Note: the PDK is modified. The flow below ran on ASAP7 with modified .lib files, in which the cells' delays, pin capacitances and power were randomly rescaled. The results are therefore not those of the original ASAP7. The other PDK files (.lef, .gds, wire RC) are unchanged.

[config.mk]
export PLATFORM = asap7
export DESIGN_NAME = obstacle_manager_flat
export DESIGN_NICKNAME = d
export VERILOG_FILES = /design/src/rtl/obstacle_manager_if.sv /design/src/rtl/obstacle_manager.sv /design/src/flat_wrapper.sv
export SDC_FILE = /design/constraint.sdc
export NUM_CORES = 1
export LEC_CHECK = 0
export ABC_AREA = 1
export BC_NLDM_LIB_FILES = /design/modified/asap7sc7p5t_AO_RVT_FF_nldm_211120.lib /design/modified/asap7sc7p5t_INVBUF_RVT_FF_nldm_220122.lib /design/modified/asap7sc7p5t_OA_RVT_FF_nldm_211120.lib /design/modified/asap7sc7p5t_SIMPLE_RVT_FF_nldm_211120.lib /design/modified/asap7sc7p5t_SEQ_RVT_FF_nldm_220123.lib
export BUFFER_PORTS_ARGS = -buffer_cell BUFx2_ASAP7_75t_R
export CAP_MARGIN = 10
export CORE_MARGIN = 2
export CORE_UTILIZATION = 53
export CORNER = BC
export CTS_CLUSTER_SIZE = 40
export DETAILED_ROUTE_END_ITERATION = 12
export PLACE_DENSITY = 0.77
export SYNTH_ARGS = -nofsm -noshare
export SYNTH_HDL_FRONTEND = slang
export SYNTH_SLANG_ARGS = --single-unit
[constraint.sdc]
# times in ps, capacitances in fF
create_clock -name clk -period 970 [get_ports clk]
set_input_delay 97 -clock clk [delete_from_list [all_inputs] [get_ports clk]]
set_output_delay 97 -clock clk [all_outputs]
set_load 1 [all_outputs]
[src/rtl/obstacle_manager_if.sv]
`default_nettype none
// ============================================================================
// Module   : obstacle_manager_if
// Purpose  : Game-control / obstacle-state bundle for obstacle_manager.
//            master = game controller side, slave = obstacle_manager side.
// Signals  : game_start  - one-cycle restart pulse (master -> slave)
//            game_frozen - level, suppresses all ticks (master -> slave)
//            game_tick   - one-cycle 60 Hz motion pulse (master -> slave)
//            rng         - free-running random byte (master -> slave)
//            obs_pos     - packed slot x-positions, W bits per slot
//            obs_type    - packed slot sprite types, 3 bits per slot
//            obs_active  - per-slot active flag
//            speed       - current pixels-per-tick
// Revision : 1.0 - initial release
// ============================================================================
interface obstacle_manager_if #(
  parameter int NUM_SLOTS = 2,
  parameter int W         = 8
);
  logic                   game_start;
  logic                   game_frozen;
  logic                   game_tick;
  logic [7:0]             rng;
  logic [NUM_SLOTS*W-1:0] obs_pos;
  logic [NUM_SLOTS*3-1:0] obs_type;
  logic [NUM_SLOTS-1:0]   obs_active;
  logic [2:0]             speed;

  modport master (
    output game_start, game_frozen, game_tick, rng,
    input  obs_pos, obs_type, obs_active, speed
  );

  modport slave (
    input  game_start, game_frozen, game_tick, rng,
    output obs_pos, obs_type, obs_active, speed
  );
endinterface
`default_nettype wire

[src/rtl/obstacle_manager.sv]
`default_nettype none
// ============================================================================
// Module   : obstacle_manager
// Purpose  : Manages NUM_SLOTS scrolling obstacles: spawns at SPAWN_X with a
//            random gap, moves active slots left by speed on every unfrozen
//            tick, retires slots that leave the screen, and ramps speed.
// Ports    : clk - clock
//            rst - asynchronous active-high reset
//            bus - obstacle_manager_if.slave (game controls in, obstacle
//                  state out; all outputs come straight from registers)
// Revision : 1.0 - initial release
// ============================================================================
module obstacle_manager #(
  parameter int NUM_SLOTS  = 2,
  parameter int CONV       = 2,
  parameter int SPAWN_X    = 159,
  parameter int MIN_GAP    = 40,
  parameter int SPEED_MAX  = 4,
  parameter int RAMP_TICKS = 600
) (
  input  logic               clk,
  input  logic               rst,
  obstacle_manager_if.slave  bus
);
  localparam int W  = 10 - CONV;
  localparam int RW = (RAMP_TICKS > 1) ? $clog2(RAMP_TICKS) : 1;

  localparam logic [W-1:0]  c_spawn_x   = SPAWN_X[W-1:0];
  localparam logic [10:0]   c_spawn_x11 = SPAWN_X[10:0];
  localparam logic [9:0]    c_min_gap   = MIN_GAP[9:0];
  localparam logic [2:0]    c_speed_max = SPEED_MAX[2:0];
  localparam logic [RW-1:0] c_ramp_last = RW'(RAMP_TICKS - 1);

  logic [W-1:0]  r_pos  [NUM_SLOTS];
  logic [2:0]    r_type [NUM_SLOTS];
  logic          r_act  [NUM_SLOTS];
  logic [2:0]    r_speed;
  logic [RW-1:0] r_ramp;
  logic [9:0]    r_gap;

  logic                 w_adv;
  logic [NUM_SLOTS-1:0] w_active;
  logic [NUM_SLOTS-1:0] w_spawn_sel;
  logic [W-1:0]         w_max_pos;
  logic                 w_spawn_ok;

  // Only an unfrozen tick without a coincident restart moves anything.
  assign w_adv = bus.game_tick & ~bus.game_frozen & ~bus.game_start;

  // Spawn decision looks at pre-advance state only, so a slot retiring on
  // this advance is still seen as active and cannot be reused until the next.
  always_comb begin
    w_max_pos = '0;
    for (int i = 0; i < NUM_SLOTS; i++) begin
      w_active[i] = r_act[i];
      if (r_act[i] && (r_pos[i] > w_max_pos)) begin
        w_max_pos = r_pos[i];
      end
    end
  end

  // Lowest clear bit of w_active; all-zero when every slot is busy, which
  // defers the spawn to a later advance without overwriting anything.
  assign w_spawn_sel = ~w_active & (w_active + 1'b1);

  // max_pos + gap <= SPAWN_X, widened so a large gap cannot underflow.
  assign w_spawn_ok = (w_active == '0) ||
                      ((11'(w_max_pos) + 11'(r_gap)) <= c_spawn_x11);

  generate
    for (genvar i = 0; i < NUM_SLOTS; i++) begin : g_slot
      always_ff @(posedge clk or posedge rst) begin
        if (rst) begin
          r_act[i]  <= 1'b0;
          r_pos[i]  <= c_spawn_x;
          r_type[i] <= 3'd0;
        end else if (bus.game_start) begin
          r_act[i]  <= 1'b0;
          r_pos[i]  <= c_spawn_x;
        end else if (w_adv) begin
          if (w_spawn_sel[i] && w_spawn_ok) begin
            // Fresh spawn stays at SPAWN_X for this advance.
            r_act[i]  <= 1'b1;
            r_pos[i]  <= c_spawn_x;
            r_type[i] <= bus.rng[7:5];
          end else if (r_act[i]) begin
            if (r_pos[i] < W'(r_speed)) begin
              r_act[i] <= 1'b0;
              r_pos[i] <= c_spawn_x;
            end else begin
              r_pos[i] <= r_pos[i] - W'(r_speed);
            end
          end
        end
      end

      assign bus.obs_pos[i*W +: W]  = r_pos[i];
      assign bus.obs_type[i*3 +: 3] = r_type[i];
    end
  endgenerate

  // Speed ramp and spawn gap. Motion above uses the pre-advance speed, so a
  // speed increment is first applied on the following advance.
  always_ff @(posedge clk or posedge rst) begin
    if (rst) begin
      r_speed <= 3'd1;
      r_ramp  <= '0;
      r_gap   <= c_min_gap;
    end else if (bus.game_start) begin
      r_speed <= 3'd1;
      r_ramp  <= '0;
      r_gap   <= c_min_gap;
    end else if (w_adv) begin
      if (r_ramp == c_ramp_last) begin
        r_ramp <= '0;
        if (r_speed < c_speed_max) begin
          r_speed <= r_speed + 3'd1;
        end
      end else begin
        r_ramp <= r_ramp + 1'b1;
      end
      if (w_spawn_ok && (w_spawn_sel != '0)) begin
        r_gap <= c_min_gap + 10'(bus.rng[4:0]);
      end
    end
  end

  assign bus.obs_active = w_active;
  assign bus.speed      = r_speed;
endmodule
`default_nettype wire

[src/flat_wrapper.sv]
// flat-port wrapper written by rule: the top's interface ports become plain ports
module obstacle_manager_flat 
#(
  parameter int NUM_SLOTS  = 2,
  parameter int CONV       = 2,
  parameter int SPAWN_X    = 159,
  parameter int MIN_GAP    = 40,
  parameter int SPEED_MAX  = 4,
  parameter int RAMP_TICKS = 600
)
  (clk, rst, bus_game_start, bus_game_frozen, bus_game_tick, bus_rng, bus_obs_pos, bus_obs_type, bus_obs_active, bus_speed);
  obstacle_manager_if #(.NUM_SLOTS(NUM_SLOTS), .W((8))) bus_i ();
  input  logic clk;
  input  logic rst;
  input wire logic [$bits(bus_i.game_start)-1:0] bus_game_start;
  input wire logic [$bits(bus_i.game_frozen)-1:0] bus_game_frozen;
  input wire logic [$bits(bus_i.game_tick)-1:0] bus_game_tick;
  input wire logic [$bits(bus_i.rng)-1:0] bus_rng;
  output wire logic [$bits(bus_i.obs_pos)-1:0] bus_obs_pos;
  output wire logic [$bits(bus_i.obs_type)-1:0] bus_obs_type;
  output wire logic [$bits(bus_i.obs_active)-1:0] bus_obs_active;
  output wire logic [$bits(bus_i.speed)-1:0] bus_speed;
  assign bus_i.game_start = bus_game_start;
  assign bus_i.game_frozen = bus_game_frozen;
  assign bus_i.game_tick = bus_game_tick;
  assign bus_i.rng = bus_rng;
  assign bus_obs_pos = bus_i.obs_pos;
  assign bus_obs_type = bus_i.obs_type;
  assign bus_obs_active = bus_i.obs_active;
  assign bus_speed = bus_i.speed;
  obstacle_manager #(.NUM_SLOTS(NUM_SLOTS), .CONV(CONV), .SPAWN_X(SPAWN_X), .MIN_GAP(MIN_GAP), .SPEED_MAX(SPEED_MAX), .RAMP_TICKS(RAMP_TICKS)) u_core (.clk(clk), .rst(rst), .bus(bus_i));
endmodule
[asap7_excerpts/config.mk]
# Excerpt of asap7/config.mk
# The design's config.mk overrides what is set with ?=.
export DONT_USE_CELLS          = *x1p*_ASAP7* *xp*_ASAP7*
export DONT_USE_CELLS          += SDF* ICG*
export MIN_ROUTING_LAYER       ?= M2
export MIN_CLK_ROUTING_LAYER   ?= M4
export MAX_ROUTING_LAYER       ?= M7
[asap7_excerpts/tech.lef]
# Excerpt of asap7/lef/asap7_tech_1x_201209.lef
LAYER M2
  TYPE ROUTING ;
  DIRECTION HORIZONTAL ;
  WIDTH 0.018 ;
  PITCH 0.045 0.036 ;
END M2
LAYER M3
  TYPE ROUTING ;
  DIRECTION VERTICAL ;
  PITCH 0.036 ;
  WIDTH 0.018 ;
END M3
LAYER M4
  TYPE ROUTING ;
  DIRECTION HORIZONTAL ;
  PITCH 0.048 ;
  WIDTH 0.024 ;
END M4
LAYER M5
  TYPE ROUTING ;
  DIRECTION VERTICAL ;
  PITCH 0.048 ;
  WIDTH 0.024 ;
END M5
LAYER M6
  TYPE ROUTING ;
  DIRECTION HORIZONTAL ;
  PITCH 0.064 ;
  WIDTH 0.032 ;
END M6
LAYER M7
  TYPE ROUTING ;
  DIRECTION VERTICAL ;
  PITCH 0.064 ;
  WIDTH 0.032 ;
  TYPE ROUTING ;
  DIRECTION VERTICAL ;
END M7
# Excerpt of asap7/lef/asap7sc7p5t_28_R_1x_220121a.lef
SITE asap7sc7p5t
  CLASS CORE ;
  SIZE 0.054 BY 0.270 ;
END asap7sc7p5t
[asap7_excerpts/setRC.tcl]
# Excerpt of asap7/setRC.tcl
# Resistance in kohm and capacitance in fF, per um of wire. Final timing uses extracted values instead.
set_layer_rc -layer M2 -resistance 4.62311E-02 -capacitance 1.84542E-01
set_layer_rc -layer M3 -resistance 3.63251E-02 -capacitance 1.53955E-01
set_layer_rc -layer M4 -resistance 2.03083E-02 -capacitance 1.89434E-01
set_layer_rc -layer M5 -resistance 1.93005E-02 -capacitance 1.71593E-01
set_layer_rc -layer M6 -resistance 1.18619E-02 -capacitance 1.76146E-01
set_layer_rc -layer M7 -resistance 1.25311E-02 -capacitance 1.47030E-01
set_wire_rc -signal -resistance 3.23151E-02 -capacitance 1.73323E-01
set_wire_rc -clock -resistance 5.13971E-02 -capacitance 1.44549E-01
[asap7_excerpts/modified/cells.lib]
/* Modified .lib (not the original ASAP7 values) */
/* Excerpt of the modified library that the flow read. It holds, for a selection of cell families,
   the type with the most instances after synthesis of the first run. Some cells of the worst setup
   path after layout of the first run are included. Delay tables are given for some arcs of that
   path, cut to the rows and columns near its slews and loads. Where several tables fit an arc's
   edges, the slowest sets its delay; tables that set no delay on this path are left out. The other
   tables are samples, cut to their first index points. Units and nominal conditions, the same in
   each file, are given once. Everything else is left out. */
/* /design/modified/asap7sc7p5t_AO_RVT_FF_nldm_211120.lib (modified) */
library (asap7sc7p5t_AO_RVT_FF_nldm_211120) {
  delay_model : table_lookup;
  capacitive_load_unit (1,ff);
  leakage_power_unit : "1pW";
  time_unit : "1ps";
  voltage_unit : "1V";
  nom_voltage : 0.77;
  lu_table_template (delay_template_7x7_x1) {
    variable_1 : input_net_transition;
    variable_2 : total_output_net_capacitance;
  }
  power_lut_template (power_template_7x7_x1) {
    variable_1 : input_transition_time;
    variable_2 : total_output_net_capacitance;
  }
  cell (AOI21x1_ASAP7_75t_R) {
    area : 0.11664;
    leakage_power () {
      value : 68.6737;
    }
    pin (Y) {
      direction : output;
      function : "(!A1 * !B) + (!A2 * !B)";
      timing () {
        related_pin : "B";
        timing_sense : negative_unate;
        timing_type : combinational;
        when : "(A1 * !A2)";
        cell_rise (delay_template_7x7_x1) {
          index_1 ("10, 20, 40, 80");
          index_2 ("0.36, 0.72, 1.44, 2.88, 5.76, 11.52");
          values ( \
            "6.76203, 7.59746, 9.20858, 12.3471, 18.5432, 30.8246", \
            "8.4982, 9.61321, 11.6379, 15.0207, 21.2447, 33.4523", \
            "10.8716, 12.3082, 14.9696, 19.4009, 26.6019, 38.9225", \
            "14.0994, 15.9844, 19.343, 25.1272, 34.6553, 49.5944" \
          );
        }
      }
      internal_power () {
        related_pin : "B";
        when : "(!A1 * !A2)";
        rise_power (power_template_7x7_x1) {
          index_1 ("5, 10");
          index_2 ("0.36, 0.72, 1.44");
          values ( \
            "0.58464, 0.593248, 0.602194", \
            "0.574801, 0.579577, 0.588001" \
          );
        }
      }
    }
    pin (A1) {
      direction : input;
      capacitance : 1.00423;
    }
    pin (A2) {
      direction : input;
      capacitance : 0.882714;
    }
    pin (B) {
      direction : input;
      capacitance : 1.00571;
    }
  }
}
/* /design/modified/asap7sc7p5t_INVBUF_RVT_FF_nldm_220122.lib (modified) */
library (asap7sc7p5t_INVBUF_RVT_FF_nldm_211120) {
  lu_table_template (delay_template_7x7_x1) {
    variable_1 : input_net_transition;
    variable_2 : total_output_net_capacitance;
  }
  power_lut_template (power_template_7x7_x1) {
    variable_1 : input_transition_time;
    variable_2 : total_output_net_capacitance;
  }
  cell (BUFx2_ASAP7_75t_R) {
    area : 0.0729;
    leakage_power () {
      value : 57.4059;
    }
    pin (Y) {
      direction : output;
      function : "A";
    }
    pin (A) {
      direction : input;
      capacitance : 0.571272;
    }
  }
  cell (BUFx6f_ASAP7_75t_R) {
    area : 0.1458;
    pin (Y) {
      direction : output;
      function : "A";
      timing () {
        related_pin : "A";
        timing_sense : positive_unate;
        timing_type : combinational;
        cell_rise (delay_template_7x7_x1) {
          index_1 ("40, 80, 160");
          index_2 ("11.52, 23.04");
          values ( \
            "22.3431, 27.4958", \
            "26.8164, 31.9771", \
            "32.3974, 37.6464" \
          );
        }
      }
    }
    pin (A) {
      direction : input;
      capacitance : 1.31983;
    }
  }
  cell (INVx1_ASAP7_75t_R) {
    area : 0.04374;
    leakage_power () {
      value : 28.7023;
    }
    pin (Y) {
      direction : output;
      function : "!A";
      internal_power () {
        related_pin : "A";
        rise_power (power_template_7x7_x1) {
          index_1 ("5, 10");
          index_2 ("0.72, 1.44, 2.88");
          values ( \
            "0.256027, 0.263684, 0.269967", \
            "0.24651, 0.251118, 0.255783" \
          );
        }
      }
    }
    pin (A) {
      direction : input;
      capacitance : 0.60167;
    }
  }
  cell (INVx2_ASAP7_75t_R) {
    area : 0.05832;
    pin (Y) {
      direction : output;
      function : "!A";
      timing () {
        related_pin : "A";
        timing_sense : negative_unate;
        timing_type : combinational;
        cell_rise (delay_template_7x7_x1) {
          index_1 ("5, 10, 20, 40, 80");
          index_2 ("1.44, 2.88, 5.76");
          values ( \
            "6.60307, 9.22741, 14.4499", \
            "8.47456, 11.5145, 16.646", \
            "11.1496, 15.2049, 21.3825", \
            "14.8203, 20.184, 28.5661", \
            "19.9024, 27.2217, 38.3847" \
          );
        }
      }
    }
    pin (A) {
      direction : input;
      capacitance : 1.162;
    }
  }
}
/* /design/modified/asap7sc7p5t_OA_RVT_FF_nldm_211120.lib (modified) */
library (asap7sc7p5t_OA_RVT_FF_nldm_211120) {
  lu_table_template (delay_template_7x7_x1) {
    variable_1 : input_net_transition;
    variable_2 : total_output_net_capacitance;
  }
  cell (OAI21x1_ASAP7_75t_R) {
    area : 0.11664;
    leakage_power () {
      value : 74.1754;
    }
    pin (Y) {
      direction : output;
      function : "(!A1 * !A2) + (!B)";
      timing () {
        related_pin : "A1";
        timing_sense : negative_unate;
        timing_type : combinational;
        cell_rise (delay_template_7x7_x1) {
          index_1 ("5, 10, 20");
          index_2 ("2.88, 5.76");
          values ( \
            "11.9223, 18.5342", \
            "13.2603, 19.8454", \
            "16.1618, 22.8005" \
          );
        }
      }
    }
    pin (A1) {
      direction : input;
      capacitance : 1.4127;
    }
    pin (A2) {
      direction : input;
      capacitance : 1.22997;
    }
    pin (B) {
      direction : input;
      capacitance : 1.57193;
    }
  }
}
/* /design/modified/asap7sc7p5t_SIMPLE_RVT_FF_nldm_211120.lib (modified) */
library (asap7sc7p5t_SIMPLE_RVT_FF_nldm_250407) {
  lu_table_template (delay_template_7x7) {
    variable_1 : input_net_transition;
    variable_2 : total_output_net_capacitance;
  }
  cell (AND2x2_ASAP7_75t_R) {
    area : 0.08748;
    cell_leakage_power : 42.0392;
    leakage_power () {
      value : 42.0392;
    }
    pin (Y) {
      direction : output;
      function : "(A * B)";
      timing () {
        related_pin : "A";
        timing_sense : positive_unate;
        timing_type : combinational;
        cell_rise (delay_template_7x7) {
          index_1 ("5, 10");
          index_2 ("1.44, 2.88, 5.76");
          values ( \
            "12.1676, 14.2511, 17.8451", \
            "12.9798, 15.0613, 18.6505" \
          );
        }
      }
    }
    pin (A) {
      direction : input;
      capacitance : 0.656011;
    }
    pin (B) {
      direction : input;
      capacitance : 0.669333;
    }
  }
  cell (FAx1_ASAP7_75t_R) {
    area : 0.20412;
    cell_leakage_power : 110.527;
    leakage_power () {
      value : 110.527;
    }
    pin (CON) {
      direction : output;
      function : "(!A * !B) + (!A * !CI) + (!B * !CI)";
    }
    pin (SN) {
      direction : output;
      function : "(A * B * !CI) + (A * !B * CI) + (!A * B * CI) + (!A * !B * !CI)";
    }
    pin (A) {
      direction : input;
      capacitance : 1.81852;
    }
    pin (B) {
      direction : input;
      capacitance : 1.99536;
    }
    pin (CI) {
      direction : input;
      capacitance : 1.46965;
    }
  }
  cell (MAJx2_ASAP7_75t_R) {
    area : 0.13122;
    pin (Y) {
      direction : output;
      function : "(A * B) + (A * C) + (B * C)";
      timing () {
        related_pin : "C";
        timing_sense : positive_unate;
        timing_type : combinational;
        when : "(A * !B)";
        cell_rise (delay_template_7x7) {
          index_1 ("20, 40");
          index_2 ("1.44, 2.88");
          values ( \
            "25.2146, 28.4526", \
            "28.8682, 32.1705" \
          );
        }
      }
    }
    pin (A) {
      direction : input;
      capacitance : 0.587479;
    }
    pin (B) {
      direction : input;
      capacitance : 1.11312;
    }
    pin (C) {
      direction : input;
      capacitance : 0.958583;
    }
  }
  cell (NAND2x1_ASAP7_75t_R) {
    area : 0.08748;
    cell_leakage_power : 71.5623;
    leakage_power () {
      value : 71.5623;
    }
    pin (Y) {
      direction : output;
      function : "(!A) + (!B)";
      timing () {
        related_pin : "A";
        timing_sense : negative_unate;
        timing_type : combinational;
        cell_fall (delay_template_7x7) {
          index_1 ("10, 20");
          index_2 ("0.72, 1.44");
          values ( \
            "7.83206, 9.83038", \
            "9.15761, 11.4627" \
          );
        }
      }
    }
    pin (A) {
      direction : input;
      capacitance : 1.11135;
    }
    pin (B) {
      direction : input;
      capacitance : 1.11297;
    }
  }
  cell (NOR2x1_ASAP7_75t_R) {
    area : 0.08748;
    cell_leakage_power : 33.4872;
    leakage_power () {
      value : 33.4872;
    }
    pin (Y) {
      direction : output;
      function : "(!A * !B)";
      timing () {
        related_pin : "B";
        timing_sense : negative_unate;
        timing_type : combinational;
        cell_fall (delay_template_7x7) {
          index_1 ("20, 40");
          index_2 ("0.72, 1.44");
          values ( \
            "10.3961, 13.4833", \
            "13.1171, 17.1299" \
          );
        }
      }
    }
    pin (A) {
      direction : input;
      capacitance : 1.14391;
    }
    pin (B) {
      direction : input;
      capacitance : 1.1594;
    }
  }
  cell (OR4x1_ASAP7_75t_R) {
    area : 0.10206;
    cell_leakage_power : 66.9243;
    leakage_power () {
      value : 66.9243;
    }
    pin (Y) {
      direction : output;
      function : "(A) + (B) + (C) + (D)";
      timing () {
        related_pin : "A";
        timing_sense : positive_unate;
        timing_type : combinational;
        cell_rise (delay_template_7x7) {
          index_1 ("5, 10");
          index_2 ("0.72, 1.44, 2.88");
          values ( \
            "10.0691, 12.1481, 16.0471", \
            "11.5078, 13.5893, 17.4997" \
          );
        }
      }
    }
    pin (A) {
      direction : input;
      capacitance : 0.56496;
    }
    pin (B) {
      direction : input;
      capacitance : 0.527735;
    }
    pin (C) {
      direction : input;
      capacitance : 0.526607;
    }
    pin (D) {
      direction : input;
      capacitance : 0.542181;
    }
  }
  cell (TIEHIx1_ASAP7_75t_R) {
    area : 0.04374;
    cell_leakage_power : 0.44972;
    leakage_power () {
      value : 0.44972;
    }
    pin (H) {
      direction : output;
      function : "1";
    }
  }
  cell (XOR2x1_ASAP7_75t_R) {
    area : 0.17496;
    pin (Y) {
      direction : output;
      function : "(A * !B) + (!A * B)";
      timing () {
        related_pin : "A";
        timing_sense : positive_unate;
        timing_type : combinational;
        when : "!B";
        cell_rise (delay_template_7x7) {
          index_1 ("10, 20, 40");
          index_2 ("0.72, 1.44, 2.88");
          values ( \
            "13.7567, 15.7413, 19.4868", \
            "16.0744, 18.0579, 21.7966", \
            "19.1932, 21.1609, 24.8615" \
          );
        }
      }
    }
    pin (A) {
      direction : input;
      capacitance : 1.53041;
    }
    pin (B) {
      direction : input;
      capacitance : 1.52723;
    }
  }
  cell (XOR2x2_ASAP7_75t_R) {
    area : 0.16038;
    cell_leakage_power : 140.371;
    leakage_power () {
      value : 140.371;
    }
    pin (Y) {
      direction : output;
      function : "(A * !B) + (!A * B)";
    }
    pin (A) {
      direction : input;
      capacitance : 0.896243;
    }
    pin (B) {
      direction : input;
      capacitance : 0.973566;
    }
  }
}
/* /design/modified/asap7sc7p5t_SEQ_RVT_FF_nldm_220123.lib (modified) */
library (asap7sc7p5t_SEQ_RVT_FF_nldm_220123) {
  lu_table_template (delay_template_7x7) {
    variable_1 : input_net_transition;
    variable_2 : total_output_net_capacitance;
  }
  power_lut_template (passive_power_template_7x1) {
    variable_1 : input_transition_time;
  }
  cell (DFFASRHQNx1_ASAP7_75t_R) {
    area : 0.37908;
    leakage_power () {
      value : 93.4288;
    }
    pin (QN) {
      direction : output;
      function : "IQN";
      timing () {
        related_pin : "CLK";
        timing_sense : non_unate;
        timing_type : rising_edge;
        cell_rise (delay_template_7x7) {
          index_1 ("10, 20, 40, 80");
          index_2 ("11.52, 23.04");
          values ( \
            "90.2915, 127.767", \
            "93.591, 131.067", \
            "98.3745, 135.874", \
            "104.657, 142.076" \
          );
        }
      }
    }
    pin (CLK) {
      direction : input;
      capacitance : 0.422648;
      internal_power () {
        when : "(!D * !RESETN * !SETN * !QN)";
        rise_power (passive_power_template_7x1) {
          index_1 ("5, 10");
          values ( \
            "0.4683, 0.461524" \
          );
        }
      }
    }
    pin (D) {
      direction : input;
      capacitance : 0.52368;
    }
    pin (RESETN) {
      direction : input;
      capacitance : 0.674444;
    }
    pin (SETN) {
      direction : input;
      capacitance : 0.978146;
    }
    ff (IQN,IQNN) {
      clear : "!SETN";
      clocked_on : "CLK";
      next_state : "!D";
      preset : "!RESETN";
    }
  }
}
# results with the modified .lib
# [After elaboration in Yosys (flattened, before gate mapping)]
# Index checks and enable logic that the tools add are counted.
[totals] ramBits=0 mem_count=0 reg_bits=47 word_cells=81 romBits=0 in_bits=13 latchBits=0
[classes] mul=0 div=0 order_cmp=6 bitwise=6 add_sub_neg=7 reduce_logical=20 mux=32 shift=0 eq_ne=1
[ops] cell="2-to-1 mux 8 bit" count=12
[ops] cell="2-to-1 mux 10 bit" count=6
[ops] cell="less-than comparator 8 x 3 -> 1 bit" count=2
[ops] cell="subtractor 8 x 3 -> 8 bit" count=2
[ops] cell="2-to-1 mux 3 bit" count=4
[ops] cell="adder 8 x 10 -> 11 bit" count=1
[ops] cell="<= comparator 11 x 8 -> 1 bit, second input constant" count=1
[ops] cell="adder 10 x 1 -> 10 bit, second input constant" count=1
[ops] cell="equality test 10 bit, second input constant" count=1
[ops] cell="2-to-1 mux 1 bit" count=10
[ops] cell="nonzero test 2 bit" count=5
[ops] cell="AND reduction 3 bit" count=3
[ops] cell="> comparator 8 x 1 -> 1 bit, second input constant" count=1
[ops] cell="> comparator 8 bit" count=1
[ops] cell="adder 6 x 5 -> 7 bit, first input constant" count=1
[ops] cell="AND reduction 2 bit" count=3
[ops] cell="nonzero test 3 bit" count=2
[ops] cell="logical AND 1 bit" count=5
[ops] cell="adder 3 x 1 -> 3 bit, second input constant" count=1
[ops] cell="less-than comparator 3 bit, second input constant" count=1
[ops] cell="adder 2 x 1 -> 2 bit, second input constant" count=1
[ops] cell="AND 1 bit" count=2
[ops] cell="AND 2 bit" count=1
[ops] cell="zero test 2 bit" count=1
[ops] cell="3 further kinds" count=4

# [Depth between registers and ports, before layout]
# Gate-level depths: netlist of the first run.
[depth] depth_word=13 ltp_mapped=25 mapped_depth_nobuf=21

# [Least setup slack after synthesis of the first run]
# OpenSTA, ideal clock, no wires.
[synth_timing] kind="reg2reg" from="reg u_core.r_pos (netlist bit u_core.bus.obs_pos[3])" to="reg u_core.r_pos (netlist bit u_core.bus.obs_pos[9])" path_buffers=3 slack_ps=557.7 synth_period_minus_slack_ps=412.3 t_arrival_ps=394.1 path_stages_with_launch=23 required_ps=951.8 cell_sequence="DFFASRHQNx1 > AND2x2 > AND2x2 > AOI21x1 > AOI21x1 > INVx1 > AOI211x1 > NAND2x2 > AOI21x1 > BUFx6f > AOI21x1 > AOI21x1 > NAND2x2 > OAI21x1 > AOI21x1 > XOR2x2 > AOI21x1 > AOI21x1 > BUFx6f > AOI21x1 > BUFx12f > NOR2x2 > AOI21x1"
[synth_between] elab_chain_len=13 word_cells_on_any_way=15 cone_classes="1 x add/sub; 3 x order compare; 5 x mux; 6 x reduce/logical"
[synth_rtl] element="from (decl)" line="obstacle_manager.sv:34" text="logic [W-1:0] r_pos [NUM_SLOTS];"
[synth_rtl] element="from (signal, indexed assignment)" line="obstacle_manager.sv:75" text="r_pos[i] <= c_spawn_x;"
[synth_rtl] element="from (signal, indexed assignment)" line="obstacle_manager.sv:79" text="r_pos[i] <= c_spawn_x;"
[synth_rtl] element="from (signal, indexed assignment)" line="obstacle_manager.sv:84" text="r_pos[i] <= c_spawn_x;"
[synth_rtl] element="> comparator 8 x 1 -> 1 bit" line="obstacle_manager.sv:56" text="if (r_act[i] && (r_pos[i] > w_max_pos)) begin"
[synth_rtl] element="logical AND 1 bit" line="obstacle_manager.sv:56"
[synth_rtl] element="2-to-1 mux 8 bit *" line="obstacle_manager.sv:56"
[synth_rtl] element="> comparator 8 bit" line="obstacle_manager.sv:56"
[synth_rtl] element="logical AND 1 bit" line="obstacle_manager.sv:56"
[synth_rtl] element="2-to-1 mux 8 bit *" line="obstacle_manager.sv:56"
[synth_rtl] element="adder 8 x 10 -> 11 bit *" line="obstacle_manager.sv:68" text="((11'(w_max_pos) + 11'(r_gap)) <= c_spawn_x11);"
[synth_rtl] element="<= comparator 11 x 8 -> 1 bit *" line="obstacle_manager.sv:68"
[synth_rtl] element="logical OR 1 bit *" line="obstacle_manager.sv:67" text="assign w_spawn_ok = (w_active == '0) ||"
[synth_rtl] element="logical AND 1 bit *" line="obstacle_manager.sv:81" text="if (w_spawn_sel[i] && w_spawn_ok) begin"
[synth_rtl] element="2-to-1 mux 8 bit" line="obstacle_manager.sv:81"
[synth_rtl] element="2-to-1 mux 8 bit" line="obstacle_manager.sv:80" text="end else if (w_adv) begin"
[synth_rtl] element="2-to-1 mux 8 bit" line="obstacle_manager.sv:77" text="end else if (bus.game_start) begin"
# Every way passes the cells marked *; elsewhere a longest branch is shown, timed or not. The select of a mux whose other input is x is not followed.
# A chain may end at the register's enable or synchronous reset.

# [Final worst setup path of the first run]
[layout_timing] from="reg u_core.r_act (netlist bit u_core.bus.obs_active[0])" to="reg u_core.r_pos (netlist bit u_core.bus.obs_pos[11])"
[layout_between] elab_chain_len=12 word_cells_on_any_way=17 cone_classes="2 x add/sub; 2 x order compare; 5 x mux; 1 x bitwise; 7 x reduce/logical"
[layout_rtl] element="from (decl)" line="obstacle_manager.sv:36" text="logic r_act [NUM_SLOTS];"
[layout_rtl] element="from (signal, indexed assignment)" line="obstacle_manager.sv:74" text="r_act[i] <= 1'b0;"
[layout_rtl] element="from (signal, indexed assignment)" line="obstacle_manager.sv:78" text="r_act[i] <= 1'b0;"
[layout_rtl] element="from (signal, indexed assignment)" line="obstacle_manager.sv:83" text="r_act[i] <= 1'b1;"
[layout_rtl] element="logical AND 1 bit" line="obstacle_manager.sv:56"
[layout_rtl] element="2-to-1 mux 8 bit" line="obstacle_manager.sv:56"
[layout_rtl] element="> comparator 8 bit" line="obstacle_manager.sv:56"
[layout_rtl] element="logical AND 1 bit" line="obstacle_manager.sv:56"
[layout_rtl] element="2-to-1 mux 8 bit" line="obstacle_manager.sv:56"
[layout_rtl] element="adder 8 x 10 -> 11 bit" line="obstacle_manager.sv:68"
[layout_rtl] element="<= comparator 11 x 8 -> 1 bit" line="obstacle_manager.sv:68"
[layout_rtl] element="logical OR 1 bit" line="obstacle_manager.sv:67"
[layout_rtl] element="logical AND 1 bit *" line="obstacle_manager.sv:81"
[layout_rtl] element="2-to-1 mux 8 bit" line="obstacle_manager.sv:81"
[layout_rtl] element="2-to-1 mux 8 bit" line="obstacle_manager.sv:80"
[layout_rtl] element="2-to-1 mux 8 bit" line="obstacle_manager.sv:77"
# Marks and branches as above.

# [Use of the excerpt's cells after synthesis of the first run]
[synth_cells_by_type] cell="INVx1" count=77 area_um2=3.368
[synth_cells_by_type] cell="AOI21x1" count=68 area_um2=7.932
[synth_cells_by_type] cell="DFFASRHQNx1" count=44 area_um2=16.680
[synth_cells_by_type] cell="AND2x2" count=36 area_um2=3.149
[synth_cells_by_type] cell="NOR2x1" count=20 area_um2=1.750
[synth_cells_by_type] cell="NAND2x1" count=17 area_um2=1.487
[synth_cells_by_type] cell="OAI21x1" count=13 area_um2=1.516
[synth_cells_by_type] cell="INVx2" count=12 area_um2=0.700
[synth_cells_by_type] cell="BUFx2" count=9 area_um2=0.656
[synth_cells_by_type] cell="XOR2x2" count=8 area_um2=1.283
[synth_cells_by_type] cell="XOR2x1" count=5 area_um2=0.875
[synth_cells_by_type] cell="BUFx6f" count=5 area_um2=0.729
[synth_cells_by_type] cell="FAx1" count=4 area_um2=0.816
[synth_cells_by_type] cell="MAJx2" count=2 area_um2=0.262
[synth_cells_by_type] cell="OR4x1" count=2 area_um2=0.204
[synth_cells_by_type] cell="TIEHIx1" count=1 area_um2=0.044
[synth_cells_by_type] cell="types not in the excerpt (17)" count=115 area_um2=13.486
[synth_cells_by_type] cell="all cells" count=438 area_um2=54.937

# [Cell delays on the worst setup path of the routed design of the first run]
# Extracted parasitics: loads include the wires, and delays are computed at the effective capacitance, not at the whole load.
[layout_path_start] kind="reg2reg" launch_clock_arrival_ps=37.6
[layout_path_arcs] cell="DFFASRHQNx1" arc="CLK to QN" edges="rise to rise" input_wire_delay_ps=0.0 input_slew_ps=25.1 fanout=14 load_fF=22.45 cell_delay_ps=129.4 t_out_ps=167.0
[layout_path_arcs] cell="NOR2x1" arc="A to Y" edges="rise to fall" input_wire_delay_ps=1.7 input_slew_ps=177.7 fanout=3 load_fF=3.58 cell_delay_ps=49.8 t_out_ps=218.4
[layout_path_arcs] cell="INVx2" arc="A to Y" edges="fall to rise" input_wire_delay_ps=0.2 input_slew_ps=61.5 fanout=2 load_fF=2.19 cell_delay_ps=20.8 t_out_ps=239.4
[layout_path_arcs] cell="MAJx2" arc="C to Y" edges="rise to rise" input_wire_delay_ps=0.1 input_slew_ps=25.7 fanout=1 load_fF=0.95 cell_delay_ps=25.1 t_out_ps=264.7
[layout_path_arcs] cell="AOI21x1" arc="A2 to Y" edges="rise to fall" input_wire_delay_ps=0.1 input_slew_ps=10.4 fanout=1 load_fF=1.28 cell_delay_ps=6.9 t_out_ps=271.6
[layout_path_arcs] cell="INVx2" arc="A to Y" edges="fall to rise" input_wire_delay_ps=0.1 input_slew_ps=9.4 fanout=2 load_fF=3.36 cell_delay_ps=12.0 t_out_ps=283.7
[layout_path_arcs] cell="NAND2x2" arc="A to Y" edges="rise to fall" input_wire_delay_ps=0.3 input_slew_ps=16.6 fanout=3 load_fF=2.73 cell_delay_ps=10.6 t_out_ps=294.5
[layout_path_arcs] cell="AOI21x1" arc="A1 to Y" edges="fall to rise" input_wire_delay_ps=0.2 input_slew_ps=19.0 fanout=14 load_fF=12.58 cell_delay_ps=33.4 t_out_ps=328.1
[layout_path_arcs] cell="AOI211x1" arc="A1 to Y" edges="rise to fall" input_wire_delay_ps=1.9 input_slew_ps=68.1 fanout=4 load_fF=3.45 cell_delay_ps=28.1 t_out_ps=358.0
[layout_path_arcs] cell="AOI21x1" arc="B to Y" edges="fall to rise" input_wire_delay_ps=0.2 input_slew_ps=40.8 fanout=2 load_fF=3.69 cell_delay_ps=21.4 t_out_ps=379.6
[layout_path_arcs] cell="NAND2x2" arc="A to Y" edges="rise to fall" input_wire_delay_ps=0.4 input_slew_ps=28.2 fanout=2 load_fF=2.13 cell_delay_ps=10.9 t_out_ps=390.9
[layout_path_arcs] cell="OAI21x1" arc="A1 to Y" edges="fall to rise" input_wire_delay_ps=0.1 input_slew_ps=13.9 fanout=3 load_fF=3.55 cell_delay_ps=15.8 t_out_ps=406.9
[layout_path_arcs] cell="XOR2x1" arc="A to Y" edges="rise to rise" input_wire_delay_ps=0.3 input_slew_ps=24.3 fanout=2 load_fF=2.05 cell_delay_ps=20.2 t_out_ps=427.5
[layout_path_arcs] cell="NAND2x1" arc="A to Y" edges="rise to fall" input_wire_delay_ps=0.2 input_slew_ps=19.1 fanout=1 load_fF=0.96 cell_delay_ps=9.8 t_out_ps=437.4
[layout_path_arcs] cell="AOI21x1" arc="A2 to Y" edges="fall to rise" input_wire_delay_ps=0.1 input_slew_ps=12.2 fanout=4 load_fF=3.82 cell_delay_ps=14.3 t_out_ps=451.9
[layout_path_arcs] cell="AOI21x1" arc="A2 to Y" edges="rise to fall" input_wire_delay_ps=0.4 input_slew_ps=26.9 fanout=10 load_fF=10.15 cell_delay_ps=23.9 t_out_ps=476.1
[layout_path_arcs] cell="AOI21x1" arc="A2 to Y" edges="fall to rise" input_wire_delay_ps=1.4 input_slew_ps=44.6 fanout=7 load_fF=8.65 cell_delay_ps=30.6 t_out_ps=508.1
[layout_path_arcs] cell="BUFx6f" arc="A to Y" edges="rise to rise" input_wire_delay_ps=1.1 input_slew_ps=54.4 fanout=10 load_fF=14.51 cell_delay_ps=23.3 t_out_ps=532.5
[layout_path_arcs] cell="NOR2x1" arc="B to Y" edges="rise to fall" input_wire_delay_ps=2.8 input_slew_ps=21.5 fanout=1 load_fF=1.15 cell_delay_ps=12.4 t_out_ps=547.8
[layout_path_arcs] cell="AOI21x1" arc="B to Y" edges="fall to rise" input_wire_delay_ps=0.1 input_slew_ps=21.7 fanout=1 load_fF=0.63 cell_delay_ps=9.5 t_out_ps=557.4
[layout_path_end] t_arrival_ps=557.4 required_ps=993.8 slack_ps=436.4

# results with the modified .lib
==> reports/metrics.json, run 1 <==
{
  "logic_synthesis": {
    "fraction_of_synthesized_cell_area_taken_by_the_top_area_cell_type": 0.304,
    "yosysMostFrequentCell": "INVx1",
    "synth_cells": 438,
    "synth.largest_area_cell": "DFFASRHQNx1",
    "synth_seq_cells": 44,
    "synth.cell_area_um2": 54.9,
    "synthesis.yosys.warnings": 1,
    "synthesis.area_per_instance_um2": 0.125,
    "synthFlopType": "DFFASRHQNx1",
    "post_synth_most_frequent_cells": "77 x INVx1, 68 x AOI21x1, 44 x DFFASRHQNx1, 36 x AND2x2, 33 x AO21x1",
    "top_cells_by_area_in_the_synthesized_netlist": "DFFASRHQNx1 30%, AOI21x1 14%, INVx1 6.1%",
    "yosysSeqAreaShare": 0.304,
    "async_reset_ff_frac": 1.00,
    "synth.lib_cells_used.distinct": 33
  },
  "clocking": {
    "cts.reportedPaths.clkPinSlew_ps": 26,
    "clock_latency_ps": 39,
    "post_cts.resized_instances": 0,
    "total_cts_buffers": 5,
    "clock_tree.htree_level_count": 2,
    "cts_buffer_depth": 2,
    "cts_root_buf": "BUFx2",
    "ctsHoldBuffers": 0,
    "clock_sink_count": 44,
    "tritoncts_clock_tree": "done",
    "cts_post_setup_buffers_inserted": 0
  },
  "route": {
    "m2Wirelength_um": 368,
    "dr.pass1.iters": 4,
    "viasPerCell": 6.63,
    "m4_length_um": 90,
    "wl_m3_um": 567,
    "detail-route-antenna-nets": 0,
    "vias": 3893,
    "drtIter0Drc": 117,
    "detail_route.wl_per_cell_um": 1.82,
    "detail_route.wirelength_um": 1070,
    "detail_route.drc_violations": 0
  },
  "power_and_ir_drop": {
    "pwr-share-clk": 0.100,
    "vdd_drop_max_v": 0.00186,
    "power.share.switching": 0.382,
    "seq_power_share": 0.334,
    "power.density_cell_area_mw_per_mm2": 6360,
    "total_switching_power_mw": 0.147,
    "power_frac_comb": 0.565,
    "leakagePower_nw": 24.0,
    "p_int_mw": 0.238
  },
  "cells_and_area": {
    "layout.nets": 529,
    "finish.utilization": 0.601,
    "seq_cell_area_um2": 16.7,
    "antenna_cells": 0,
    "area_growth_pct": 10.3,
    "final_layout_size_suffix_gt1_frac": 0.257,
    "multi_input_area_um2": 32.0,
    "fill_cells": 550
  },
  "setup_path": {
    "start_kind": "flip-flop",
    "crit_path_top_delay_cell": "DFFASRHQNx1",
    "cp_slowest_stage_delay_ps": 129,
    "critPathMaxFanout": 14,
    "rr_worst_depth": 19,
    "path_common_cell": "AOI21x1",
    "criticalPathCategory": "reg -> reg",
    "cp.arrival_ps": 557,
    "critPathCaptureType": "flip-flop",
    "crit_path_cell_trace": "NOR2x1, INVx2, MAJx2, AOI21x1, INVx2, NAND2x2, AOI21x1, AOI211x1, AOI21x1, NAND2x2, OAI21x1, XOR2x1, NAND2x1, AOI21x1, AOI21x1, AOI21x1, BUFx6f, NOR2x1, AOI21x1",
    "critical_path_required_ps": 994
  },
  "floorplan": {
    "placeable_core_region_um2": 101,
    "io-pin-count": 40,
    "floorplan.initialDensity": 0.545,
    "die_area_um2": 201,
    "die-width_um": 14.2,
    "fp.dieH_um": 14.2,
    "row_count": 37
  },
  "global_routing": {
    "grt_pass1_wl_um": 1780,
    "grt.total_usage": 0.0677,
    "largest_net_degree_at_the_start_of_global_routing": 45,
    "first_global_vias": 3624,
    "grt-ovfl-total": 0
  },
  "min_path": {
    "min-delay-path-class": "reg -> reg",
    "whs_path_depth": 1
  },
  "sta": {
    "hold_violations": 0,
    "setup-violations-final": 0,
    "drv_slew": 0,
    "grt_setup_unrepaired": "false",
    "slew_headroom": 0.445,
    "timing.setup.tns_ps": 0,
    "final.min_clock_period_ps": 534,
    "timing.clock.skew_ps": 4.12,
    "min_period_over_period": 0.550,
    "tightest_slew_ps": 178,
    "fmaxAchievable_ghz": 1.87
  },
  "placed_design": {
    "globalplace.congestion": 0.564,
    "detailedPlacementHpwl_um": 881,
    "count_of_input_and_output_buffers": 39
  },
  "run_status": {
    "status": "finished clean"
  },
  "run": {
    "drv_cap": 0
  }
}
[area by class of cell]
type | count | area share
Multi-Input combinational cell | 287 | 0.528
Sequential cell | 44 | 0.275
Inverter | 89 | 0.0671
Timing Repair Buffer | 41 | 0.0508
Tap cell | 74 | 0.0356
Tie cell | 44 | 0.0318
Clock buffer | 7 | 0.0101
Clock inverter | 1 | 0.00144
[registers in the layout, indices dropped and copies added (netlist names)]
register	flops
u_core.bus.obs_pos	16
u_core.r_ramp	10
u_core.r_gap	7
u_core.bus.obs_type	6
u_core.bus.speed	3
u_core.bus.obs_active	2
[placed cells by master, fill, tap and decap left out, types with 2 or more instances in the layout]
master,netlist,routed
NAND2x1,17,17
NAND2x2,5,5
NOR2x2,6,6
AOI21x1,68,68
OR4x1,2,2
AO21x1,33,33
INVx1,77,77
OR2x2,2,2
OA211x2,4,4
XOR2x1,5,5
AND4x1,2,2
BUFx2,9,45
AND2x2,36,36
NAND3x1,2,2
XNOR2x2,3,3
NOR2x1,20,20
AND3x1,31,31
AND2x4,2,2
AOI211x1,15,15
MAJx2,2,2
FAx1,4,4
TIEHIx1,1,44
XOR2x2,8,8
OAI21x1,13,13
AO32x1,2,2
INVx2,12,12
DFFASRHQNx1,44,44
OA21x2,2,2
[worst max-delay path, delay by kind of cell, from the launching register on]
kind                     cells  cell delay, ps
AO/OA/AOI/OAI                9             184
flip-flops                   1             129
AND/OR/NAND/NOR              5              93
buffers and inverters        3              56
adder cells (fa/ha/maj)      1              25
XOR/XNOR                     1              20
[worst paths after layout]
check | to | startpoint | slack, ps
setup / recovery | u_core.bus.obs_pos[11]$_DFFE_PP1P_ | u_core.bus.obs_active[0]$_DFFE_PP0P_ | 436
hold / removal | u_core.r_ramp[8]$_DFFE_PP0P_ | u_core.r_ramp[8]$_DFFE_PP0P_ | 48
setup reg to reg | u_core.bus.obs_pos[11]$_DFFE_PP1P_ | u_core.bus.obs_active[0]$_DFFE_PP0P_ | 436
hold reg to reg | u_core.r_ramp[8]$_DFFE_PP0P_ | u_core.r_ramp[8]$_DFFE_PP0P_ | 48
max in group asynchronous | u_core.bus.obs_pos[3]$_DFFE_PP1P_ | rst | 831
min in group asynchronous | u_core.r_ramp[8]$_DFFE_PP0P_ | rst | 72
[routing by layer]
metal,GRT usage,share of wire,vias up
M7,0,0,-
M6,0,0,0
M5,0.0176,0.040,0
M4,0.0168,0.084,47
M3,0.148,0.53,208
M2,0.144,0.34,2132
M1,-,-,1506
[logic make-up (layout without fill, tap and decap cells)]
logic type | Yosys count | count (layout) | synth area share
compound gates | 139 | 139 | 0.296
simple gates | 126 | 126 | 0.219
buf+inv | 106 | 138 | 0.114
flops | 44 | 44 | 0.304
xor+xnor | 16 | 16 | 0.0480
fa+ha+maj | 6 | 6 | 0.0196
other cells | 1 | 44 | 0.000796
[stage by stage]
step           setup WS (ps)  cells  hold WS [ps]  area, um2  power (mW)
2_1_floorplan            558    481          44.0       56.8       0.325
3_3_place_gp             444    578          45.6       59.7       0.346
3_5_place_dp             445    579          47.1       59.9       0.350
4_1_cts                  441    587          47.9       60.6       0.387
5_1_grt                  414    587          50.1       60.6       0.399
6_report                 436    587          47.5       60.6       0.385
[power by group through the flow]
stage | logic [mW] | clock network, mW | registers, mW
floorplan | 0.205 | 0 | 0.120
global placement | 0.215 | 0 | 0.131
detailed placement | 0.218 | 0 | 0.132
CTS | 0.218 | 0.0395 | 0.129
global route | 0.228 | 0.0414 | 0.130
finish | 0.218 | 0.0386 | 0.129
Power figures use the tool's default switching activity.
==> run 2, diff against run 1 <==
--- a/config.mk
+++ b/config.mk
@@ -14,7 +14,7 @@
 export CORNER = BC
 export CTS_CLUSTER_SIZE = 40
 export DETAILED_ROUTE_END_ITERATION = 12
-export PLACE_DENSITY = 0.77
+export PLACE_DENSITY = 0.8
 export SYNTH_ARGS = -nofsm -noshare
 export SYNTH_HDL_FRONTEND = slang
 export SYNTH_SLANG_ARGS = --single-unit
==> constraint.sdc (replaced) <==
# times in ps, capacitances in fF
create_clock -name clk -period 440 [get_ports clk]
set_input_delay 44 -clock clk [delete_from_list [all_inputs] [get_ports clk]]
set_output_delay 44 -clock clk [all_outputs]
set_load 1 [all_outputs]
# results with the modified .lib
==> run 2 against run 1 <==
  * Sequential power rose by 100%
  * Worst hold slack got worse by 33 ps
  * Clock-buffer cell count is 1 higher
  * First-iteration DRC count is 34% lower
  * Sequential cell count unchanged
  * Maximum frequency rose by 26%
  * Clock skew shrank 0.93 ps
  * Clock power rose to 2.5 times the previous value
  * Worst setup slack got worse by 420 ps
  * Total power up 130%
  * Sequential share of layout area down 0.94 points
  * Critical path type unchanged
  * Largest power group unchanged
==> reports/metrics.json, run 2 (same netlist as run 1, synthesis figures left out) <==
{
  "sta": {
    "drv_slew": {"value": 0, "change": "unchanged"},
    "min_period_over_period": {"value": 0.960, "change": "+0.410"},
    "fin_worst_hold_slack": {"value": 14.7, "unit": "ps", "change": "-32.8 ps"},
    "final.min_clock_period": {"value": 422, "unit": "ps", "change": "-111 ps"},
    "tightest_slew": {"value": 115, "unit": "ps", "change": "-62.7 ps"},
    "fmaxAchievable": {"value": 2.37, "unit": "GHz", "change": "+26%"},
    "worst_slack": {"value": 17.6, "unit": "ps", "change": "-419 ps"},
    "timing.clock.skew": {"value": 3.19, "unit": "ps", "change": "-0.929 ps"},
    "setup-violations-final": {"value": 0, "change": "unchanged"},
    "slew_headroom": {"value": 0.641, "change": "+0.196"},
    "hold_violations": {"value": 0, "change": "unchanged"}
  },
  "placed_design": {
    "place.detailed.instances": {"value": 595, "change": "+2.8%"},
    "detailedPlacementHpwl": {"value": 914, "unit": "um", "change": "+3.7%"},
    "placedInstanceArea": {"value": 61.3, "unit": "um2", "change": "+2.4%"},
    "place_ws": {"value": 15.6, "unit": "ps", "change": "-429 ps"},
    "count_of_input_and_output_buffers": {"value": 39, "change": "unchanged"},
    "globalplace.congestion": {"value": 0.591, "change": "+4.8%"}
  },
  "clocking": {
    "ctsHoldBuffers": {"value": 0, "change": "unchanged"},
    "cts_buffer_depth": {"value": 2, "change": "unchanged"},
    "cts.reportedPaths.clkPinSlew": {"value": 26, "unit": "ps", "change": "about the same"},
    "clock_sink_count": {"value": 44, "change": "unchanged"},
    "clock_tree.htree_level_count": {"value": 2, "change": "unchanged"},
    "tritoncts_clock_tree": "done",
    "total_cts_buffers": {"value": 5, "change": "unchanged"},
    "clock_latency": {"value": 38, "unit": "ps", "change": "about the same"},
    "cts_root_buf": "BUFx2"
  },
  "cells_and_area": {
    "layout.nets": {"value": 549, "change": "+3.8%"},
    "mostFrequentLayoutCell": "INVx1",
    "antenna_cells": {"value": 0, "change": "unchanged"},
    "final_layout_size_suffix_gt1_frac": {"value": 0.287, "change": "+0.0297"},
    "fill_cells": {"value": 556, "change": "+1.1%"},
    "largest_register_ffs": {"value": 16, "change": "unchanged"},
    "finish.cell_count_without_fillers": {"value": 607, "change": "+3.4%"},
    "final_cell_mix": "77 x INVx1, 68 x AOI21x1, 44 x BUFx2, 44 x DFFASRHQNx1, 44 x TIEHIx1",
    "area_growth_pct": 14.2,
    "postLayoutCellArea": {"value": 62.7, "unit": "um2", "change": "+3.5%"}
  },
  "global_routing": {
    "first_global_vias": {"value": 3654, "change": "+0.83%"},
    "grt-ovfl-total": {"value": 0, "change": "unchanged"},
    "grt_pass1_wl": {"value": 1790, "unit": "um", "change": "+0.62%"},
    "largest_net_degree_at_the_start_of_global_routing": {"value": 45, "change": "unchanged"},
    "grt.total_usage": {"value": 0.0676, "change": "-0.0000695"}
  },
  "setup_path": {
    "critical_path.reg2reg.endpoint": "u_core.bus.obs_pos[10]$_DFFE_PP1P_",
    "crit_path_cell_trace": "BUFx6f, NOR2x1, INVx1, MAJx2, INVx2, OAI21x1, INVx1, AOI21x1, BUFx6f, AOI21x1, XOR2x1, AOI21x1, OAI21x1, XOR2x1, NAND2x1, AOI21x1, AOI21x1, AOI21x1, BUFx6f, NOR2x1, AOI21x1",
    "timing.critical_path.from": "u_core.bus.obs_active[0]$_DFFE_PP0P_",
    "path_common_cell": "AOI21x1",
    "crit_path_top_delay_cell": "DFFASRHQNx1",
    "cp_slowest_stage_delay": {"value": 59, "unit": "ps", "change": "-70 ps"},
    "crit_path_end": "u_core.bus.obs_pos[10]$_DFFE_PP1P_",
    "rr_worst_depth": {"value": 21, "change": "+2"},
    "cp.arrival": {"value": 446, "unit": "ps", "change": "-112 ps"},
    "critPathCaptureType": "flip-flop",
    "critPathMaxFanout": {"value": 12, "change": "-2"},
    "ff2ff_setup_slack": {"value": 18, "unit": "ps", "change": "-419 ps"},
    "criticalPathCategory": "reg -> reg",
    "start_kind": "flip-flop",
    "timing.rr.start": "u_core.bus.obs_active[0]$_DFFE_PP0P_",
    "critical_path_required": {"value": 463, "unit": "ps", "change": "-530 ps"}
  },
  "floorplan": {
    "row_count": {"value": 37, "change": "unchanged"},
    "placeable_core_region": {"value": 101, "unit": "um2", "change": "unchanged"},
    "fp.dieH": {"value": 14.2, "unit": "um", "change": "unchanged"},
    "floorplan.initialDensity": {"value": 0.545, "change": "unchanged"},
    "die-width": {"value": 14.2, "unit": "um", "change": "unchanged"},
    "die_area": {"value": 201, "unit": "um2", "change": "unchanged"},
    "io-pin-count": {"value": 40, "change": "unchanged"}
  },
  "power_and_ir_drop": {
    "power.density_cell_area": {"value": 14200, "unit": "mW/mm2", "change": "+120%"},
    "leakagePower": {"value": 25.6, "unit": "nW", "change": "+6.7%"},
    "finalPower": {"value": 0.892, "unit": "mW", "change": "+130%"},
    "power_frac_comb": {"value": 0.595, "change": "+0.030"},
    "total_switching_power": {"value": 0.331, "unit": "mW", "change": "+120%"},
    "pwr-share-clk": {"value": 0.110, "change": "+0.010"},
    "p_int": {"value": 0.561, "unit": "mW", "change": "+140%"},
    "vdd_drop_max": {"value": 0.00456, "unit": "V", "change": "+140%"},
    "seq_power_share": {"value": 0.294, "change": "-0.040"},
    "power.share.switching": {"value": 0.371, "change": "-0.0111"}
  },
  "route": {
    "detail_route.wirelength": {"value": 1100, "unit": "um", "change": "+2.6%"},
    "viasPerCell": {"value": 6.49, "change": "-2.1%"},
    "drtIter0Drc": {"value": 77, "change": "-34%"},
    "detail_route.wl_per_cell": {"value": 1.81, "unit": "um", "change": "-0.76%"},
    "detail_route.drc_violations": {"value": 0, "change": "unchanged"},
    "vias": {"value": 3942, "change": "+1.3%"},
    "dr.pass1.iters": {"value": 4, "change": "unchanged"},
    "detail-route-antenna-nets": {"value": 0, "change": "unchanged"}
  },
  "run_status": {
    "status": "finished clean"
  },
  "min_path": {
    "min-delay-path-class": "in -> reg",
    "whs_path_depth": {"value": 3, "change": "+2"}
  },
  "run": {
    "drv_cap": {"value": 0, "change": "unchanged"}
  }
}
run 2: cell count changes in the layout (fill, tap and decap cells not counted):
cell,delta
BUFx6f,+5
BUFx2,-1
INVx2,-2
NOR2x2,+1
INVx4,-1
BUFx3,+17
INVx3,+2
NOR2x1,-1
run 2: timing repair:
item | 4_1_cts | 5_1_grt
setup buffers | 0 | 4
resized for setup | 0 | 3
endpoints found under the setup margin | 0 | 14
run 2: worst max-delay path, delay by kind of cell, from the launching register on:
family / cells / cell delay (ps)
AOI/OAI and AO/OA: 9 / 127
buffers and inverters: 6 / 105
DFF: 1 / 59
and+or+nand+nor: 3 / 43
xor gates and xnor gates: 2 / 40
adders and majority gates: 1 / 28
run 2: worst min path at each step:
| stage | start | to | slack [ps] |
|---|---|---|---|
| after floorplan | u_core.r_ramp[8]$_DFFE_PP0P_ | u_core.r_ramp[8]$_DFFE_PP0P_ | 44 |
| after global placement | u_core.r_ramp[8]$_DFFE_PP0P_ | u_core.r_ramp[8]$_DFFE_PP0P_ | 45 |
| after detailed placement | u_core.r_ramp[8]$_DFFE_PP0P_ | u_core.r_ramp[8]$_DFFE_PP0P_ | 45 |
| after CTS | bus_rng[0] | u_core.r_gap[0]$_DFFE_PP0P_ | 15 |
| after global routing | bus_rng[0] | u_core.r_gap[0]$_DFFE_PP0P_ | 13 |
| final | bus_rng[0] | u_core.r_gap[0]$_DFFE_PP0P_ | 15 |
run 2: power groups by stage:
stage / logic (mW) / registers [mW] / clock network (mW)
3_5_place_dp: 0.525 / 0.269 / 0
3_3_place_gp: 0.520 / 0.268 / 0
5_1_grt: 0.553 / 0.265 / 0.103
6_report: 0.531 / 0.263 / 0.0983
2_1_floorplan: 0.451 / 0.266 / 0
4_1_cts: 0.526 / 0.263 / 0.0994
run 2: through the flow:
step	setup TNS [ps]	utilization
after global routing	-3.48	0.622
after floorplan	0	-
final	0	0.622
after detailed placement	0	0.608
after CTS	0	0.616
after global placement	0	0.608
run 2: final cells by class:
class	instances	area, um2	share of cell area
multi-input cells	287	32.0	0.511
flip-flops and latches	44	16.7	0.266
repair buffers	61	5.00	0.0797
inverters	89	4.10	0.0653
well taps	74	2.16	0.0344
tie cells	44	1.92	0.0307
clock buffers	8	0.831	0.0132
run 2: per-layer routing:
metal	track usage	part of all wire	routed length [um]
M3	0.149	0.53	578
M2	0.143	0.34	372
M5	0.0176	0.044	48
M4	0.0152	0.089	98
M7	0	0	0
M6	0	0	0
==> run 3, diff against run 2 <==
==> constraint.sdc (replaced) <==
# times in ps, capacitances in fF
create_clock -name clk -period 385 [get_ports clk]
set_input_delay 38.5 -clock clk [delete_from_list [all_inputs] [get_ports clk]]
set_output_delay 38.5 -clock clk [all_outputs]
set_load 1 [all_outputs]
# results with the modified .lib
==> run 3 against run 2 <==
  * The run now ends with setup timing unresolved
  * Highest routed layer unchanged
  * Largest power group unchanged
  * Register-to-register slack got worse by 30 ps
  * Clock-buffer cell count unchanged
  * Maximum frequency increased by 6.4%
  * Critical path type unchanged
  * Sequential share of layout area decreased by 2.4 points
  * Sequential cell count unchanged
  * Total power increased by 30%
  * Sequential power increased by 13%
==> reports/metrics.json, run 3 (same netlist as run 1, synthesis figures left out) <==
{
  "run_status": {
    "status": "finished, violations left",
    "failed_checks": "setup timing"
  },
  "floorplan": {
    "placeable_core_region": {"value": 101, "unit": "um2", "change": "unchanged"},
    "floorplan.initialDensity": {"value": 0.545, "change": "unchanged"},
    "fp.dieH": {"value": 14.2, "unit": "um", "change": "unchanged"},
    "row_count": {"value": 37, "change": "unchanged"},
    "die_area": {"value": 201, "unit": "um2", "change": "unchanged"},
    "die-width": {"value": 14.2, "unit": "um", "change": "unchanged"},
    "io-pin-count": {"value": 40, "change": "unchanged"}
  },
  "cells_and_area": {
    "area_growth_pct": 25.6,
    "finish.utilization": {"value": 0.684, "change": "+0.0624"},
    "postLayoutCellArea": {"value": 69.0, "unit": "um2", "change": "+10%"},
    "final_layout_size_suffix_gt1_frac": {"value": 0.379, "change": "+0.0920"},
    "final_cell_mix": "73 x INVx1, 69 x BUFx3, 68 x AOI21x1",
    "mostFrequentLayoutCell": "INVx1",
    "largest_register_ffs": {"value": 16, "change": "unchanged"},
    "layout.nets": {"value": 607, "change": "+11%"},
    "antenna_cells": {"value": 0, "change": "unchanged"},
    "fill_cells": {"value": 494, "change": "-11%"}
  },
  "route": {
    "detail-route-antenna-nets": {"value": 0, "change": "unchanged"},
    "m2Wirelength": {"value": 378, "unit": "um", "change": "+1.6%"},
    "wl_m3": {"value": 662, "unit": "um", "change": "+15%"},
    "vias": {"value": 4301, "change": "+9.1%"},
    "detail_route.wirelength": {"value": 1200, "unit": "um", "change": "+9.0%"},
    "dr.pass1.iters": {"value": 4, "change": "unchanged"},
    "detail_route.drc_violations": {"value": 0, "change": "unchanged"},
    "m4_length": {"value": 114, "unit": "um", "change": "+16%"},
    "drtIter0Drc": {"value": 55, "change": "-29%"},
    "viasPerCell": {"value": 6.47, "change": "-0.41%"},
    "detail_route.wl_per_cell": {"value": 1.80, "unit": "um", "change": "-0.48%"}
  },
  "run": {
    "drv_cap": {"value": 0, "change": "unchanged"}
  },
  "setup_path": {
    "crit_path_top_delay_cell": "DFFASRHQNx1",
    "timing.rr.start": "u_core.bus.obs_active[0]$_DFFE_PP0P_",
    "critPathBufInv": {"value": 5, "change": "-1"},
    "start_kind": "flip-flop",
    "criticalPathCategory": "reg -> reg",
    "critical_path_required": {"value": 408, "unit": "ps", "change": "-55 ps"},
    "cp_slowest_stage_delay": {"value": 64, "unit": "ps", "change": "+4 ps"},
    "path_common_cell": "AOI21x1",
    "critPathMaxFanout": {"value": 7, "change": "-5"},
    "timing.critical_path.max_delay_family": "compound AO/OA/AOI/OAI gates",
    "ff2ff_setup_slack": {"value": -12, "unit": "ps", "change": "-30 ps"},
    "crit_path_cell_trace": "BUFx6f, BUFx6f, AOI21x1, AOI21x1, INVx2, AOI211x1, NAND2x2, AOI21x1, BUFx3, AOI21x1, XOR2x2, AND2x2, AOI21x1, XOR2x1, NAND2x1, AOI21x1, AOI21x1, AOI21x1, BUFx6f, NOR2x2, AOI21x1",
    "rr_worst_depth": {"value": 21, "change": "unchanged"},
    "critical_path.reg2reg.endpoint": "u_core.bus.obs_pos[10]$_DFFE_PP1P_",
    "cp.arrival": {"value": 420, "unit": "ps", "change": "-26 ps"},
    "critPathCaptureType": "flip-flop"
  },
  "global_routing": {
    "grt_pass1_wl": {"value": 1950, "unit": "um", "change": "+8.9%"},
    "largest_net_degree_at_the_start_of_global_routing": {"value": 29, "change": "-36%"},
    "grt-ovfl-total": {"value": 0, "change": "unchanged"},
    "grt.total_usage": {"value": 0.0744, "change": "+0.00673"},
    "first_global_vias": {"value": 4057, "change": "+11%"}
  },
  "placed_design": {
    "globalplace.congestion": {"value": 0.562, "change": "-4.9%"},
    "detailedPlacementHpwl": {"value": 976, "unit": "um", "change": "+6.8%"},
    "count_of_input_and_output_buffers": {"value": 39, "change": "unchanged"},
    "placedInstanceArea": {"value": 64.7, "unit": "um2", "change": "+5.4%"},
    "place_ws": {"value": -9.21, "unit": "ps", "change": "-24.8 ps"}
  },
  "sta": {
    "fmaxAchievable": {"value": 2.52, "unit": "GHz", "change": "+6.4%"},
    "hold_violations": {"value": 0, "change": "unchanged"},
    "slew_headroom": {"value": 0.559, "change": "-0.0815"},
    "worst_slack": {"value": -12.1, "unit": "ps", "change": "-29.7 ps"},
    "min_period_over_period": {"value": 1.03, "change": "+0.0715"},
    "tightest_slew": {"value": 141, "unit": "ps", "change": "+26.1 ps"},
    "setup-violations-final": {"value": 29, "change": "+29"},
    "timing.clock.skew": {"value": 3.72, "unit": "ps", "change": "+0.533 ps"},
    "drv_slew": {"value": 0, "change": "unchanged"},
    "grt_setup_unrepaired": "true",
    "final.min_clock_period": {"value": 397, "unit": "ps", "change": "-25.3 ps"},
    "timing.setup.tns": {"value": -214, "unit": "ps", "change": "-214 ps"}
  },
  "clocking": {
    "clock_tree.htree_level_count": {"value": 2, "change": "unchanged"},
    "clock_latency": {"value": 38, "unit": "ps", "change": "about the same"},
    "cts.reportedPaths.clkPinSlew": {"value": 26, "unit": "ps", "change": "about the same"},
    "cts_buffer_depth": {"value": 2, "change": "unchanged"},
    "total_cts_buffers": {"value": 5, "change": "unchanged"},
    "clock_sink_count": {"value": 44, "change": "unchanged"},
    "cts_root_buf": "BUFx2",
    "tritoncts_clock_tree": "done"
  },
  "min_path": {
    "whs_path_depth": {"value": 3, "change": "unchanged"},
    "min-delay-start": "bus_rng[0]",
    "min-delay-path-class": "in -> reg",
    "hold_critical_path_endpoint": "u_core.r_gap[0]$_DFFE_PP0P_"
  },
  "power_and_ir_drop": {
    "vdd_drop_max": {"value": 0.00586, "unit": "V", "change": "+28%"},
    "leakagePower": {"value": 30.3, "unit": "nW", "change": "+18%"},
    "power.density_cell_area": {"value": 16800, "unit": "mW/mm2", "change": "+18%"},
    "finalPower": {"value": 1.16, "unit": "mW", "change": "+30%"}
  }
}
[run 3: final cells by class]
| type | instances | area, um2 | area share |
|---|---|---|---|
| multi-input cells | 287 | 32.7 | 0.474 |
| inverters | 89 | 4.24 | 0.0615 |
| repair buffers | 119 | 10.5 | 0.151 |
| well taps | 74 | 2.16 | 0.0313 |
| clock buffers | 8 | 0.831 | 0.0120 |
| tie cells | 44 | 1.92 | 0.0279 |
| flip-flops and latches | 44 | 16.7 | 0.242 |
[run 3: routing by layer]
layer  vias up  track usage  part of all wire
M1        1663            -                 -
M2        2329        0.150              0.32
M3         271        0.170              0.55
M4          38       0.0185             0.095
M5           0       0.0186             0.033
M6           0            0                 0
M7           -            0                 0
[run 3: worst max-delay path by stage]
stage,startpoint,end,slack [ps],cells after the start
after floorplan,u_core.bus.obs_pos[3]$_DFFE_PP1P_,u_core.bus.obs_pos[9]$_DFFE_PP1P_,-26,22
after global placement,u_core.bus.obs_active[0]$_DFFE_PP0P_,u_core.r_gap[2]$_DFFE_PP0P_,-2,20
after detailed placement,u_core.bus.obs_active[0]$_DFFE_PP0P_,u_core.r_gap[2]$_DFFE_PP0P_,-9,19
after CTS,u_core.bus.obs_active[0]$_DFFE_PP0P_,u_core.bus.obs_pos[11]$_DFFE_PP1P_,-8,20
after global routing,u_core.bus.obs_active[0]$_DFFE_PP0P_,u_core.r_gap[4]$_DFFE_PP0P_,-24,21
final,u_core.bus.obs_active[0]$_DFFE_PP0P_,u_core.bus.obs_pos[10]$_DFFE_PP1P_,-12,21
[run 3: stage by stage]
stage | cells | hold slack [ps]
final | 665 | 8.19
after global routing | 665 | 6.50
after CTS | 657 | 8.31
after detailed placement | 631 | 45.9
after global placement | 631 | 45.3
after floorplan | 481 | 40.1
[run 3: repair_timing]
action / CTS / global route
setup buffers: 16 / 8
pin swaps: 14 / 17
setup endpoints to repair: 29 / 31
hold endpoints to repair: 0 / 0
cloned: 2 / 0
hold buffers: 0 / 0
resized for setup: 15 / 15
[run 3: worst register-to-register path, stage by stage, from the launching register on]
cell and delay, ps:
DFFASRHQNx1 64, BUFx6f 21, BUFx6f 15, AOI21x1 12
AOI21x1 8, INVx2 10, AOI211x1 24, NAND2x2 21
AOI21x1 18, BUFx3 18, AOI21x1 10, XOR2x2 24
AND2x2 14, AOI21x1 10, XOR2x1 20, NAND2x1 11
AOI21x1 12, AOI21x1 15, AOI21x1 16, BUFx6f 21
NOR2x2 10, AOI21x1 8
[run 3: power by group]
group	total (mW)	internal (mW)	switching, mW
sequential	0.298	0.267	0.0305
combinational	0.749	0.421	0.328
clock	0.111	0.0604	0.0508
total	1.16	0.748	0.409
